**src/rtl/counter_down_mod.sv**
```systemverilog
// counter_down_mod
// ----------------
// Parametrised synchronous modulo-N down counter for the timer datapath.
// Instances chain through rco_L -> enablen to form multi-digit timers.
// For example, a seconds-units mod-10 stage can feed a seconds-tens mod-6 stage.
//
// Parameters:
//   WIDTH    bit width of in/count (2^WIDTH >= MODULUS)
//   MODULUS  count range 0..MODULUS-1 (2..2^WIDTH)
//   WRAP     1: wrap 0 -> MODULUS-1 on decrement, 0: hold at 0
//   CLAMP    out-of-range load: 0 = ignore and flag, 1 = load MODULUS-1 and flag
//
// Ports:
//   clk       in   rising-edge clock
//   rst       in   asynchronous active-low reset
//   enablen   in   active-low count enable (upstream rco_L when cascading)
//   load      in   synchronous parallel load, wins over enablen
//   in        in   parallel load value
//   count     out  registered count
//   rco_L     out  active-low borrow out, combinational
//   zero      out  count == 0
//   done      out  one-cycle pulse after an enabled 1 -> 0 decrement
//   load_err  out  one-cycle pulse after an out-of-range load
module counter_down_mod #(
  parameter int WIDTH   = 4,
  parameter int MODULUS = 6,
  parameter bit WRAP    = 1'b1,
  parameter bit CLAMP   = 1'b0
) (
  input  logic             clk,
  input  logic             rst,
  input  logic             enablen,
  input  logic             load,
  input  logic [WIDTH-1:0] in,
  output logic [WIDTH-1:0] count,
  output logic             rco_L,
  output logic             zero,
  output logic             done,
  output logic             load_err
);

  // One extra bit so that MODULUS == 2^WIDTH is still representable.
  localparam logic [WIDTH:0]   L_MOD = (WIDTH+1)'(MODULUS);
  localparam logic [WIDTH-1:0] L_MAX = WIDTH'(MODULUS - 1);

  logic [WIDTH-1:0] r_count;
  logic             r_done;
  logic             r_load_err;

  logic             w_zero;
  logic             w_in_legal;
  logic             w_count_en;
  logic [WIDTH-1:0] w_count_nxt;
  logic             w_done_nxt;
  logic             w_err_nxt;

  assign w_zero     = (r_count == '0);
  assign w_in_legal = ({1'b0, in} < L_MOD);
  assign w_count_en = ~load & ~enablen;

  always_comb begin
    w_count_nxt = r_count;
    w_done_nxt  = 1'b0;
    w_err_nxt   = 1'b0;
    if (load) begin
      w_err_nxt = ~w_in_legal;
      if (w_in_legal) begin
        w_count_nxt = in;
      end else if (CLAMP) begin
        w_count_nxt = L_MAX;
      end
    end else if (!enablen) begin
      if (!w_zero) begin
        w_count_nxt = r_count - WIDTH'(1);
        // Only a genuine 1 -> 0 step reports done; wraps and holds at 0 do not.
        w_done_nxt  = (r_count == WIDTH'(1));
      end else if (WRAP) begin
        w_count_nxt = L_MAX;
      end
    end
  end

  always_ff @(posedge clk or negedge rst) begin
    if (!rst) begin
      r_count    <= '0;
      r_done     <= 1'b0;
      r_load_err <= 1'b0;
    end else begin
      r_count    <= w_count_nxt;
      r_done     <= w_done_nxt;
      r_load_err <= w_err_nxt;
    end
  end

  // Borrow is held inactive during reset so a downstream stage never sees a
  // spurious enable while the chain is being cleared. In stop-at-zero mode it
  // still fires on every enabled cycle at 0; the top of a chain must be gated.
  assign rco_L    = ~(rst & w_count_en & w_zero);
  assign count    = r_count;
  assign zero     = w_zero;
  assign done     = r_done;
  assign load_err = r_load_err;

endmodule

```
**config.mk**
```make
export PLATFORM = ihp-sg13g2
export DESIGN_NAME = counter_down_mod
export DESIGN_NICKNAME = d
export VERILOG_FILES = /design/src/rtl/counter_down_mod.sv
export SDC_FILE = /design/constraint.sdc
export NUM_CORES = 1
export LEC_CHECK = 0
export BUFFER_PORTS_ARGS = -buffer_cell sg13g2_buf_2
export CORE_AREA = 18 18 81 84
export DETAILED_ROUTE_END_ITERATION = 10
export DIE_AREA = 0 0 99 102
export PLACE_DENSITY = 0.39
export SYNTH_ARGS = -nofsm -noshare
export SYNTH_HDL_FRONTEND = slang
export SYNTH_SLANG_ARGS = --single-unit
```
**constraint.sdc**
```tcl
create_clock -name clk -period 2.1 [get_ports clk]
set_clock_uncertainty 0.2 [all_clocks]
set_input_delay 0.21 -clock clk [delete_from_list [all_inputs] [get_ports clk]]
set_output_delay 0.21 -clock clk [all_outputs]
set_load 0.005 [all_outputs]
```
**ihp-sg13g2_excerpts/config.mk**
```make
# Some lines of ihp-sg13g2/config.mk
# The design's config.mk overrides what is set with ?=.
export DONT_USE_CELLS += \
sg13g2_lgcp_1 \
sg13g2_sighold \
sg13g2_slgcp_1 \
sg13g2_dfrbp_2
export IO_PLACER_V ?= Metal2
export IO_PLACER_H ?= Metal3
export MIN_ROUTING_LAYER    ?= Metal2
export MAX_ROUTING_LAYER    ?= Metal5
```
**ihp-sg13g2_excerpts/tech.lef**
```lef
# Some lines of ihp-sg13g2/lef/sg13g2_tech.lef
LAYER Metal2
  TYPE ROUTING ;
  DIRECTION VERTICAL ;
  PITCH 0.48 ;
  WIDTH 0.20 ;
END Metal2
LAYER Metal3
  TYPE ROUTING ;
  DIRECTION HORIZONTAL ;
  PITCH 0.42 ;
  WIDTH 0.20 ;
END Metal3
LAYER Metal4
  TYPE ROUTING ;
  DIRECTION VERTICAL ;
  PITCH 0.48 ;
  WIDTH 0.20 ;
END Metal4
LAYER Metal5
  TYPE ROUTING ;
  DIRECTION HORIZONTAL ;
  PITCH 0.42 ;
  WIDTH 0.20 ;
END Metal5
# Some lines of ihp-sg13g2/lef/sg13g2_stdcell.lef
SITE CoreSite
  CLASS CORE ;
  SIZE 0.48 BY 3.78 ;
END CoreSite
```
**ihp-sg13g2_excerpts/setRC.tcl**
```tcl
# Some lines of ihp-sg13g2/setRC.tcl
# Resistance in kohm and capacitance in pF, per um of wire. Final timing uses extracted values instead.
set_layer_rc -layer Metal2 -resistance 2.53519E-03 -capacitance 1.69121E-04
set_layer_rc -layer Metal3 -resistance 1.54329E-03 -capacitance 1.82832E-04
set_layer_rc -layer Metal4 -resistance 6.31424E-04 -capacitance 1.66454E-04
set_layer_rc -layer Metal5 -resistance 6.84051E-04 -capacitance 8.57431E-05
set_wire_rc -signal -resistance 2.07259E-03 -capacitance 1.73072E-04
set_wire_rc -clock -resistance 2.48603E-03 -capacitance 1.44812E-04
```
**ihp-sg13g2_excerpts/cells.lib**
```liberty
/* An excerpt, not the whole library; the values are those that the flow read. Cells: for some kinds
   of gate, the type with the most total area after synthesis of the first run. It also covers part
   of the worst setup path after layout of the first run. Some of that path's arcs have their delay
   table, with only the index points near the path's slews and loads. Everything else is left out.
   */
/* ihp-sg13g2/lib/sg13g2_stdcell_typ_1p20V_25C.lib */
library (sg13g2_stdcell_typ_1p20V_25C) {
  delay_model : table_lookup;
  capacitive_load_unit (1,pf);
  leakage_power_unit : "1pW";
  time_unit : "1ns";
  voltage_unit : "1V";
  nom_temperature : 25;
  nom_voltage : 1.2;
  operating_conditions (sg13g2_stdcell_typ_1p20V_25C) {
    process : 1;
    temperature : 25;
    voltage : 1.2;
  }
  lu_table_template (TIMING_DELAY_7x7ds1) {
    variable_1 : input_net_transition;
    variable_2 : total_output_net_capacitance;
  }
  cell (sg13g2_a221oi_1) {
    area : 14.5152;
    cell_leakage_power : 157.856;
    pin (Y) {
      direction : "output";
      function : "!((A1*A2)+(B1*B2)+C1)";
      max_capacitance : 0.3;
    }
    pin (A1) {
      direction : "input";
      capacitance : 0.00296655;
    }
    pin (A2) {
      direction : "input";
      capacitance : 0.00300247;
    }
    pin (B1) {
      direction : "input";
      capacitance : 0.00292453;
    }
    pin (B2) {
      direction : "input";
      capacitance : 0.00302059;
    }
    pin (C1) {
      direction : "input";
      capacitance : 0.0028559;
    }
  }
  cell (sg13g2_buf_2) {
    area : 9.072;
    pin (X) {
      direction : "output";
      function : "A";
      max_capacitance : 0.6;
      timing () {
        related_pin : "A";
        timing_sense : positive_unate;
        timing_type : combinational;
        cell_fall (TIMING_DELAY_7x7ds1) {
          index_1 ("0.0186, 0.0966");
          index_2 ("0.001, 0.0468");
          values ( \
            "0.0610477, 0.122568", \
            "0.0973287, 0.160149" \
          );
        }
      }
    }
    pin (A) {
      direction : "input";
      capacitance : 0.00261926;
    }
  }
  cell (sg13g2_dfrbpq_1) {
    area : 48.9888;
    cell_leakage_power : 510.516;
    pin (Q) {
      direction : "output";
      function : "IQ";
      max_capacitance : 0.3;
      timing () {
        related_pin : "CLK";
        timing_sense : non_unate;
        timing_type : rising_edge;
        cell_fall (TIMING_DELAY_7x7ds1) {
          index_1 ("0.0186, 0.0966");
          index_2 ("0.001, 0.0234, 0.039, 0.0648");
          values ( \
            "0.154285, 0.209118, 0.243731, 0.300859", \
            "0.191894, 0.246853, 0.281603, 0.338701" \
          );
        }
      }
    }
    pin (CLK) {
      direction : "input";
      capacitance : 0.00276968;
    }
    pin (D) {
      direction : "input";
      capacitance : 0.00141962;
    }
    pin (RESET_B) {
      direction : "input";
      capacitance : 0.00508666;
    }
    ff (IQ,IQN) {
      clear : "RESET_B'";
      clocked_on : "CLK";
      next_state : "D";
    }
  }
  cell (sg13g2_inv_1) {
    area : 5.4432;
    cell_leakage_power : 63.0032;
    pin (Y) {
      direction : "output";
      function : "!(A)";
      max_capacitance : 0.3;
    }
    pin (A) {
      direction : "input";
      capacitance : 0.00286745;
    }
  }
  cell (sg13g2_nand2_1) {
    area : 7.2576;
    pin (Y) {
      direction : "output";
      function : "!(A*B)";
      max_capacitance : 0.3;
      timing () {
        related_pin : "B";
        timing_sense : negative_unate;
        timing_type : combinational;
        cell_fall (TIMING_DELAY_7x7ds1) {
          index_1 ("0.0186, 0.0966, 0.174");
          index_2 ("0.001, 0.0234");
          values ( \
            "0.0350609, 0.128175", \
            "0.0596944, 0.16506", \
            "0.0739712, 0.196359" \
          );
        }
      }
    }
    pin (A) {
      direction : "input";
      capacitance : 0.00288593;
    }
    pin (B) {
      direction : "input";
      capacitance : 0.00297812;
    }
  }
  cell (sg13g2_nand3b_1) {
    area : 12.7008;
    cell_leakage_power : 134.524;
    pin (Y) {
      direction : "output";
      function : "!(!A_N*B*C)";
      max_capacitance : 0.3;
    }
    pin (A_N) {
      direction : "input";
      capacitance : 0.00222256;
    }
    pin (B) {
      direction : "input";
      capacitance : 0.00297309;
    }
    pin (C) {
      direction : "input";
      capacitance : 0.00298984;
    }
  }
  cell (sg13g2_nor4_2) {
    area : 21.7728;
    pin (Y) {
      direction : "output";
      function : "!(A+B+C+D)";
      max_capacitance : 0.6;
      timing () {
        related_pin : "D";
        timing_sense : negative_unate;
        timing_type : combinational;
        cell_rise (TIMING_DELAY_7x7ds1) {
          index_1 ("0.0186, 0.0966");
          index_2 ("0.001, 0.0468");
          values ( \
            "0.0622659, 0.339914", \
            "0.0865372, 0.365531" \
          );
        }
      }
    }
    pin (A) {
      direction : "input";
      capacitance : 0.00575888;
    }
    pin (B) {
      direction : "input";
      capacitance : 0.00571716;
    }
    pin (C) {
      direction : "input";
      capacitance : 0.00567206;
    }
    pin (D) {
      direction : "input";
      capacitance : 0.00553397;
    }
  }
  cell (sg13g2_or3_2) {
    area : 14.5152;
    pin (X) {
      direction : "output";
      function : "(A+B+C)";
      max_capacitance : 0.6;
      timing () {
        related_pin : "A";
        timing_sense : positive_unate;
        timing_type : combinational;
        cell_fall (TIMING_DELAY_7x7ds1) {
          index_1 ("0.0966, 0.174");
          index_2 ("0.001, 0.0468, 0.078");
          values ( \
            "0.194383, 0.285691, 0.326609", \
            "0.214708, 0.30635, 0.347315" \
          );
        }
      }
    }
    pin (A) {
      direction : "input";
      capacitance : 0.00258569;
    }
    pin (B) {
      direction : "input";
      capacitance : 0.00252154;
    }
    pin (C) {
      direction : "input";
      capacitance : 0.00239671;
    }
  }
}
```
Word-level counts from Yosys, hierarchy flattened. Index checks and enable logic that the tools add are counted.

Memories: 0. Bits in registers: 6. ROM bits: 0. Bits in latches: 0. Bits in writable memories: 0. Bits of input ports: 8. Output and inout port bits: 8. Word-level logic and storage cells: 25.

Bitwise gates (word level): 7. Shift-type cells: 0. Muxes and demuxes: 8. Reduce and logical (&&, ||, !) cells: 2. Divide/modulo/power cells: 0. Add/sub/neg operators: 1. Eq/ne operators: 3. $mul: 0. Order comparisons: 1.

Operators by type and width (number): 4-bit 2-to-1 mux (4); 4-bit by 1-bit equality test with 1-bit output (second input constant) (1); 4-bit zero test (1); 4-bit by 3-bit < comparator with 1-bit output (second input constant) (1); 1-bit 2-to-1 mux (4); 2-bit by 1-bit != test with 1-bit output (second input constant) (2); 1-bit NOT (4); 4-bit by 1-bit subtractor with 4-bit output (second input constant) (1); 1-bit AND (3); 2-bit AND reduction (1).

Depth between registers and ports, before layout. Gate-level depths: netlist of the first run.

Word-level depth: 5. Depth in mapped cells: 4. Gate-level depth less buffers: 3.

Worst setup path after synthesis of the first run. OpenSTA, ideal clock, no wires.

Kind: reg2out. Start: reg r_count[0], in the netlist count[0]. End: out rco_L. Cell stages (with the launch flop): 4. Buffers on the path: 0. Arrival: 0.595 ns. Slack: 1.095 ns. Required time: 1.690 ns. Path through: dfrbpq_1 > or3_2 > nor4_2 > nand2_1.

Cells in the longest elaborated chain, start to end: 3.

RTL lines: start, declared (line 46) `logic [WIDTH-1:0] r_count;`; start signal, assigned (line 89) `r_count <= w_count_nxt;`; 4-bit zero test (line 57) `assign w_zero = (r_count == '0);`; 1-bit AND (line 98) `assign rco_L = ~(rst & w_count_en & w_zero);`; 1-bit NOT (line 98); end, declared (line 36) `output logic rco_L,`.

No other way between the ends.

Final worst setup path of the first run. Ends and elaborated chain as after synthesis.

The excerpt's cells in the synthesized netlist of the first run.
Instances and area: dfrbpq_1 (number 6, total area 293.9 µm²); a221oi_1 (number 4, total area 58.1 µm²); inv_1 (number 5, total area 27.2 µm²); nand3b_1 (number 2, total area 25.4 µm²); nor4_2 (number 1, total area 21.8 µm²); or3_2 (number 1, total area 14.5 µm²); nand2_1 (number 1, total area 7.3 µm²); types not in the excerpt (12) (number 15, total area 181.4 µm²); all cells (number 35, total area 629.6 µm²).

Worst setup path after layout of the first run, arc by arc. With extracted wires. A load is pins plus wire; the timer also models wire resistance, so a delay can differ from the table's value at that load.

Kind: reg2out. Clock arrival at the launching flip-flop: 0.1420 ns.

Arcs: dfrbpq_1 (arc CLK to Q, edge in and out rise to fall, wire delay to the input 0.0000 ns, input transition 0.0356 ns, fanout 8, output load 0.0314 pF, cell delay 0.2349 ns); or3_2 (arc A to X, edge in and out fall to fall, wire delay to the input 0.0003 ns, input transition 0.1016 ns, fanout 4, output load 0.0246 pF, cell delay 0.2427 ns); nor4_2 (arc D to Y, edge in and out fall to rise, wire delay to the input 0.0002 ns, input transition 0.0738 ns, fanout 1, output load 0.0034 pF, cell delay 0.0937 ns); nand2_1 (arc B to Y, edge in and out rise to fall, wire delay to the input 0.0000 ns, input transition 0.0956 ns, fanout 1, output load 0.0035 pF, cell delay 0.0712 ns); buf_2 (arc A to X, edge in and out fall to fall, wire delay to the input 0.0000 ns, input transition 0.0461 ns, fanout 1, output load 0.0095 pF, cell delay 0.0853 ns).

Arrival: 0.8706 ns. Required time: 1.6900 ns. Slack: 0.8194 ns.

==> results of run 1 <==
[layer usage]
metal	up-vias	GRT usage, %
Metal1	173	-
Metal2	144	4.654
Metal3	0	3.828
Metal4	0	0
Metal5	-	0
[cells by family (layout without fill, tap and decap cells)]
group | Yosys count | in the layout | synth area share (%)
AO/OA/AOI/OAI | 5 | 5 | 11.53
buffers and inverters | 6 | 24 | 8.069
flip-flops | 6 | 6 | 46.69
AND/OR/NAND/NOR | 18 | 18 | 33.72
[cells in the mapped netlist]
master    count
nor2_2        2
nand2_1       1
nor2_1        2
nand4_1       1
nor3_2        1
nand3b_1      2
and3_1        1
nand3_1       1
nor2b_1       2
dfrbpq_1      6
a221oi_1      4
and4_2        1
inv_1         5
buf_8         1
or3_2         1
a21oi_2       1
or3_1         1
nor4_1        1
nor4_2        1
[power by group through the flow]
stage,logic (mW),registers [mW],clock network [mW]
floorplan,0.0269,0.189,0
global placement,0.0531,0.193,0
detailed placement,0.0529,0.193,0
CTS,0.0530,0.191,0.0533
global route,0.0589,0.194,0.0614
finish,0.0519,0.191,0.0529
[final cells by class]
class | count | area, um^2 | area share, %
timing repair buffer | 16 | 143.3 | 18.46
sequential | 6 | 293.9 | 37.85
clock buffer | 3 | 27.22 | 3.505
multi-input combinational | 23 | 284.9 | 36.68
inverter | 5 | 27.22 | 3.505
[state kept, by name, summed over array words and instances (netlist names)]
name / flops
load_err: 1
count: 4
done: 1
[worst paths after layout]
check / endpoint / cells after the start
min: count[2]$_DFFE_PN0P_ / 3
max reg2reg: count[1]$_DFFE_PN0P_ / 3
max in group asynchronous: done$_DFF_PN0_ / 1
max: rco_L / 4
min reg2reg: count[3]$_DFFE_PN0P_ / 2
min in group asynchronous: load_err$_DFF_PN0_ / 1
[stage by stage]
stage / hold slack [ns] / utilization, % / area (um^2) / setup slack (ns)
2_1_floorplan: 0.09595 / - / 629.6 / 1.095
3_3_place_gp: 0.1344 / 18.69 / 749.3 / 0.9029
3_5_place_dp: 0.1300 / 18.69 / 749.3 / 0.9159
4_1_cts: 0.05703 / 19.37 / 776.6 / 0.7997
5_1_grt: 0.05665 / 19.37 / 776.6 / 0.7116
6_report: 0.05488 / 19.37 / 776.6 / 0.8194
[worst register-to-register path: cells and delay by family (launching register included)]
family           cells  stage delay, ns
AND/OR/NAND/NOR      3            0.40
flip-flops           1            0.23
==> summary.md, run 1 <==
| Metric | Value |
|---|---|
| Outcome | finished, final reports clean |
| Resized Gates After CTS | 0 |
| DR WL Metal4 | 0 um |
| CP Data Arrival Time | 0.87 ns |
| Setup TNS | 0 ns |
| Syn Nets | 43 |
| Startpoint types | register |
| First-pass GRT wire length | between 2000 and 2500 um |
| Most frequent cells in the layout | buf_2, dfrbpq_1, inv_1 |
| Flops & latches, synth | 6 |
| Clk slew on worst S/H paths | about 0.040 ns |
| Yosys cell types | 19 |
| Maximum vdd drop | 1.334 mV |
| Post-Place Cells | 50 |
| Die H | 102 um |
| Vias in the first global route | 350 |
| HP Class | in2reg |
| Metal2 Routed Length | 578 um |
| CTS Sinks | 6 |
| Tmin final | 1.281 ns |
| Crit path max fanout | 8 |
| WS Path Type | reg2out |
| Hold Violations, Final | 0 |
| Max-slew violations | 0 |
| Slowest stage delay, CP | 0.24 ns |
| Port Buffer Count | 15 |
| Filler instances | approximately 300 |
| Worst Path Required | roughly 1.7 ns |
| Clock power share | 17.9% |
| Drt drc | 0 |
| Crit-path slowest cell | or3_2 |
| Antenna viol nets, final | 0 |
| Insertion delay to the later sink of the worst-skew pair | 0.14 ns |
| Final std cells w/o fill | 53 |
| Total grt overflow | 0 |
| CTS tree | done |
| Synth top area cells | dfrbpq_1, a221oi_1, inv_1, nand3b_1, buf_8 |
| RePlAce Congestion | 0.4538 |
| Switching Share | 22.56% |
| Critical Path, Cell by Cell | or3_2 -> nor4_2 -> nand2_1 -> buf_2 |
| Max-fanout violation count | 0 |
| Slew of the pin with the lowest slew margin | 0.1583 ns |
| Hold Path Origin | in[2] |
| Rows | 17 |
| Antenna Cells | 0 |
| Die W | 99 um |
| Routed wire length | 1344 um |
| Warnings from Yosys | 1 |
| Power, Total | ~0.30 mW |
| Crit path buf inv count | 1 |
| Top sig layer | Metal3 |
| Vias/cell | 5.981 |
| H-Tree Depth | 1 |
| RSZ-0062 raised after global routing | false |
| Part of the power in registers | 64.6% |
| Area grow syn2layout | 23.34% |
| 1st-iter DRT viols | 17 |
| Proportion of layout cells with a drive suffix above 1 | 47.17% |
| Crit path launch | count[0]$_DFFE_PN0P_ |
| R2R setup slack | approximately 1.2 ns |
| Largest net degree at the start of global routing | 9 |
| Die area | about 0.010 mm^2 |
| Core ar. | about 0.004 mm^2 |
| Post-CTS Setup Bufs | 0 |
| GRT Overall Usage | roughly 2.1% |
| Slew headroom | 93.68% |
| Hold_buf cts | 0 |
| Internal | 0.2290 mW |
| Top-area cell type share of the netlist area | a little under half |
| Fin crit share | between 60% and 70% |
| Initial antenna violation count | 0 |
| Max-Cap Viols | 0 |
| Largest area contributor in the netlist | dfrbpq_1 |
| Num ports | 16 |
| Max Root-Sink Buffers | 2 |
| Final setup fails | 0 |
| Synthesized area | 629.6 um^2 |
| Final nets | 63 |
| Leak | 203.5 nW |
| Inserted Clock Buffers | 3 |
| WL per Instance | 25.36 um |
| Detailed placement HPWL | between 1000 and 1500 um |
| Comb power frac | 17.5% |
| Mean Syn Cell Area | ~18 um^2 |
| Pwr/cell area | 381.1 mW/mm^2 |
| Initial Util | 15.70% |
| Seq/Total Area, Yosys | 46.69% |
| Max Fclk | 780.9 MHz |
| Switching power | 0.06678 mW |
| Synth Instances | 35 |
| Vias | about 320 |
| Worst setup EP type | output pin |
| TAP cells | 0 |
| R2R Path Start | count[0]$_DFFE_PN0P_ |
| CTS root buffer | buf_2 |
| Pre-Repair DR Iteration Count | 4 |
| Top delay family on crit path | simple AND/OR/NAND/NOR gates |
| WL Metal3 | 765 um |
| Commonest non-fill, non-tap cell in the layout | buf_2 |
Note: power is estimated with default switching activity, not from simulation.
==> run 2: changes to the inputs <==
- PLACE_DENSITY: 0.39 -> 0.4
- clock period: 2.1 -> 1.1 ns (I/O delays scaled with it)
==> run 2 against run 1 <==
- final cell count is 7.5% higher
- via count is 1.3% higher
- largest cell class unchanged
- the run now ends with hold timing unresolved
- flip-flop and latch count stayed put
- global-route usage is 0.13 points lower
- sequential power is 87% higher
- largest power group unchanged
- routed wire length is 1.3% higher
- die area stayed put
- critical path depth stayed put
- utilization is 0.95 points higher
==> summary.md, run 2 (synthesized netlist as in run 1, its figures left out) <==
| Metric | Value |
|---|---|
| Worst Path Required | 0.79 ns |
| Max Root-Sink Buffers | 2 |
| Top sig layer | Metal4 |
| WL Metal3 | just under 600 um |
| CP Data Arrival Time | 0.76 ns |
| Placed inst area | ~760 um^2 |
| CTS tree | done |
| Worst r2r path cells | 4 |
| Detailed placement HPWL | between 1000 and 1500 um |
| TAP cells | 0 |
| Max Fclk | roughly 940 MHz |
| Proportion of layout cells with a drive suffix above 1 | 43.86% |
| Total grt overflow | 0 |
| Core ar. | 0.004010 mm^2 |
| Max-Cap Viols | 0 |
| Antenna Cells | 0 |
| Rows | 17 |
| Hold Violations, Final | 1 |
| Maximum vdd drop | 1.118 mV |
| DR WL Metal4 | about 19 um |
| Storage cell area | 293.9 um^2 |
| Vias | 321 |
| Fin Hold WS | -0.002561 ns |
| Die area | 0.01010 mm^2 |
| Die H | 102 um |
| Area taken by multi-input logic gates | ~280 um^2 |
| CTS root buffer | buf_2 |
| Pre-Repair DR Iteration Count | 4 |
| Initial antenna violation count | 0 |
| Slew of the pin with the lowest slew margin | 0.1580 ns |
| Area grow syn2layout | 29.39% |
| Max-slew violations | 0 |
| Largest net degree at the start of global routing | 8 |
| Antenna viol nets, final | 0 |
| Crit path max fanout | 2 |
| Tmin final | 1.066 ns |
| Vias/cell | 5.632 |
| Port Buffer Count | 15 |
| Final setup fails | 0 |
| First-pass GRT wire length | about 2100 um |
| Setup TNS | 0 ns |
| Insertion delay to the later sink of the worst-skew pair | 0.14 ns |
| Max-fanout violation count | 0 |
| Max FFs per register | 4 |
| Metal2 Routed Length | 745 um |
| GRT Overall Usage | 1.982% |
| Final nets | 67 |
| CTS Sinks | 6 |
| Worst setup EP type | output pin |
| Filler instances | 295 |
| Inserted Clock Buffers | 3 |
| RSZ-0062 raised after global routing | true |
| Post-route cell area | ~800 um^2 |
| Initial Util | 15.70% |
| H-Tree Depth | 1 |
| WL per Instance | around 24 um |
| Vias in the first global route | ~330 |
| Slew headroom | between 90 and 100% |
| Fin crit share | 96.91% |
| 1st-iter DRT viols | 26 |
| Leak | slightly above 200 nW |
| Startpoint types | register |
| HP Class | in2async |
| Routed wire length | approximately 1400 um |
| Num ports | 16 |
| Drt drc | 0 |
| Outcome | finished with violations |
| Commonest non-fill, non-tap cell in the layout | buf_2 |
| Pwr/cell area | 694.9 mW/mm^2 |
| Failing checks | hold timing |
| Die W | 99 um |
| WS Path Type | reg2out |
| RePlAce Congestion | ~0.44 |
| Clk slew on worst S/H paths | approximately 0.040 ns |
| Most frequent cells in the layout | buf_2, dfrbpq_1, inv_1 |
## run 2: cell types whose count changed in the layout (fill, tap and decap cells not counted)
cell and change:
buf_1 +3, dlygate4sd3_1 +1
## run 2: path summary, 6_finish.rpt
path                                           start              endpoint  slack (ns)
worst min-delay path                             rst  count[2]$_DFFE_PN0P_      -0.003
worst min register to register  count[3]$_DFFE_PN0P_  count[3]$_DFFE_PN0P_        0.13
max in group asynchronous                        rst    load_err$_DFF_PN0_        0.68
worst max register to register  count[0]$_DFFE_PN0P_  count[1]$_DFFE_PN0P_        0.13
min in group clk                               in[0]  count[0]$_DFFE_PN0P_           0
worst max-delay path            count[0]$_DFFE_PN0P_                 rco_L        0.03
## run 2: report_power, final
group          switching [mW]  internal (mW)  total (mW)
Sequential             0.0270          0.331       0.358
Combinational          0.0539         0.0574       0.111
Clock                  0.0431         0.0534      0.0967
## run 2: area by class of cell
class | instances | area share [%]
Clock buffer | 3 | 3.341
Timing Repair Buffer | 20 | 22.27
Inverter | 5 | 3.341
Sequential cell | 6 | 36.08
Multi-Input combinational cell | 23 | 34.97
## run 2: worst max-delay path, cell delays in order, from the launching register on
cell,delay (ns)
dfrbpq_1,0.18
or3_2,0.19
nor4_2,0.09
nand2_1,0.07
buf_2,0.08
## run 2: what timing repair did
item                                    CTS  global route
endpoints found under the hold margin     1             0
hold buffers                              1             0
setup buffers                             1             0
endpoints found under the setup margin    1             1
pin swaps                                 1             0
resized for setup                         0             0
## run 2: stage by stage
stage,hold WS (ns),power [mW],setup WS (ns),utilization [%],instances
after detailed placement,0.1137,0.4716,0.1185,19.05,52
final,-0.002561,0.5661,0.03399,20.32,57
after global routing,0.001821,0.5947,-0.01253,20.32,57
after global placement,0.1097,0.4728,0.1388,19.05,52
after floorplan,0.007008,0.4119,0.1949,-,35
after CTS,0.002357,0.5715,0.02069,20.32,57
## run 2: per-layer routing
layer   vias up  global-route usage [%]
Metal2      140                   5.407
Metal4        0                       0
Metal5        -                       0
Metal3        4                   2.787
Metal1      177                       -
==> run 3: changes to the inputs <==
- RECOVER_POWER: default -> 50
- SKIP_CTS_REPAIR_TIMING: default -> 1
==> run 3 against run 2 <==
- the run still ends with hold timing unresolved
- clock power up 0.5%
- first-iteration DRC count down 46%
- clock-buffer cell count unchanged
- die area unchanged
- utilization up 0.23 points
- hold slack about the same
- final cell count up 3.5%
- sequential share of layout area down 0.40 points
- total power up 0.32%
- fmax down 1.2%
==> summary.md, run 3 (synthesized netlist as in run 1, its figures left out) <==
| Metric | Value |
|---|---|
| Outcome | finished with violations |
| Failing checks | hold timing |
| Crit path max fanout | 4 |
| Largest net degree at the start of global routing | 8 |
| H-Tree Depth | 1 |
| Setup TNS | 0 ns |
| Leak | 200.6 nW |
| Detailed placement HPWL | 1122 um |
| Hold Violations, Final | 1 |
| Post-route cell area | 823.7 um^2 |
| Filler instances | between 200 and 300 |
| Drt drc | 0 |
| Num ports | 16 |
| Max-fanout violation count | 0 |
| RSZ-0062 raised after global routing | true |
| Fin Hold WS | -0.002542 ns |
| Total grt overflow | 0 |
| Commonest non-fill, non-tap cell in the layout | buf_2 |
| Vias/cell | ~5.5 |
| Max Fclk | 927.2 MHz |
| Worst setup EP type | output pin |
| Crit-path slowest cell | or3_2 |
| Max Root-Sink Buffers | 2 |
| Initial antenna violation count | 0 |
| WL per Instance | 22.61 um |
| Startpoint types | register |
| CP Data Arrival Time | 0.77 ns |
| Post-Place Cells | 52 |
| Die W | 99 um |
| RePlAce Congestion | 0.4355 |
| Area grow syn2layout | 30.84% |
| Final nets | 69 |
| Placed inst area | 763.9 um^2 |
| Max-slew violations | 0 |
| Slew headroom | 93.57% |
| Inserted Clock Buffers | 3 |
| HP Class | in2async |
| CTS root buffer | buf_2 |
| Vias in the first global route | approximately 320 |
| Antenna Cells | 0 |
| Insertion delay to the later sink of the worst-skew pair | 0.14 ns |
| Initial Util | 15.70% |
| Worst Path Required | 0.79 ns |
| Fin crit share | 98.05% |
| CTS tree | done |
| GRT Overall Usage | 1.950% |
| Most frequent cells in the layout | buf_2, buf_1, dfrbpq_1 |
| 1st-iter DRT viols | 14 |
| Tmin final | 1.079 ns |
| Rows | 17 |
| Final setup fails | 0 |
| Core ar. | between 0.004 and 0.005 mm^2 |
| First-pass GRT wire length | 2080 um |
| Port Buffer Count | 15 |
| TAP cells | 0 |
| Clk slew on worst S/H paths | roughly 0.040 ns |
| Die area | 0.01010 mm^2 |
| Pwr/cell area | 689.5 mW/mm^2 |
| CTS Sinks | 6 |
| Max FFs per register | 4 |
| Die H | roughly 100 um |
| Maximum vdd drop | 1.139 mV |
| Max-Cap Viols | 0 |
| Slowest stage delay, CP | approximately 0.21 ns |
| Antenna viol nets, final | 0 |
| Pre-Repair DR Iteration Count | 3 |
| Vias | 324 |
| Routed wire length | 1334 um |
| Critical Path, Cell by Cell | or3_2 -> nor4_2 -> nand2_1 -> buf_2 |
| Slew of the pin with the lowest slew margin | 0.1612 ns |
| Final std cells w/o fill | 59 |
| Proportion of layout cells with a drive suffix above 1 | 37.29% |
| WS Path Type | reg2out |
run 3: worst paths after layout:
check | endpoint | cells after the start | startpoint | slack (ns)
min in group clk | count[0]$_DFFE_PN0P_ | 3 | in[0] | 0
hold / removal | count[2]$_DFFE_PN0P_ | 1 | rst | -0.003
hold reg to reg | count[3]$_DFFE_PN0P_ | 2 | count[3]$_DFFE_PN0P_ | 0.13
setup reg to reg | count[1]$_DFFE_PN0P_ | 4 | count[0]$_DFFE_PN0P_ | 0.16
setup / recovery | rco_L | 4 | count[0]$_DFFE_PN0P_ | 0.02
max in group asynchronous | load_err$_DFF_PN0_ | 1 | rst | 0.68
run 3: report_power, final:
part	switching [mW]	total (mW)	internal (mW)
Sequential	0.0273	0.359	0.331
Clock	0.0436	0.0972	0.0534
Combinational	0.0545	0.112	0.0577
run 3: critical path: cells and delay by family, from the launching register on:
family	cells	cell delay, ns
DFF	1	0.18
buffers and inverters	1	0.08
and+or+nand+nor	3	0.37
run 3: metal layers:
| layer | track usage [%] | vias up | routed length [um] |
|---|---|---|---|
| Metal5 | 0 | - | 0 |
| Metal4 | 0 | 0 | 2 |
| Metal3 | 2.787 | 2 | 592 |
| Metal2 | 5.266 | 141 | 740 |
| Metal1 | - | 181 | - |
run 3: metrics by stage:
step,power [mW],setup WS (ns),utilization (%),hold slack (ns)
4_1_cts,0.5681,-0.01860,19.73,-0.03546
5_1_grt,0.5953,-0.02803,20.54,0.001821
3_3_place_gp,0.4728,0.1388,19.05,0.1097
2_1_floorplan,0.4119,0.1949,-,0.007008
6_report,0.5680,0.02145,20.54,-0.002542
3_5_place_dp,0.4716,0.1185,19.05,0.1137
run 3: final cells by class:
cell class	instances	area [um^2]	area share (%)
flip-flops and latches	6	293.9	35.68
clock buffers	3	27.22	3.304
inverters	5	27.22	3.304
multi-input cells	23	284.9	34.58
repair buffers	22	190.5	23.13
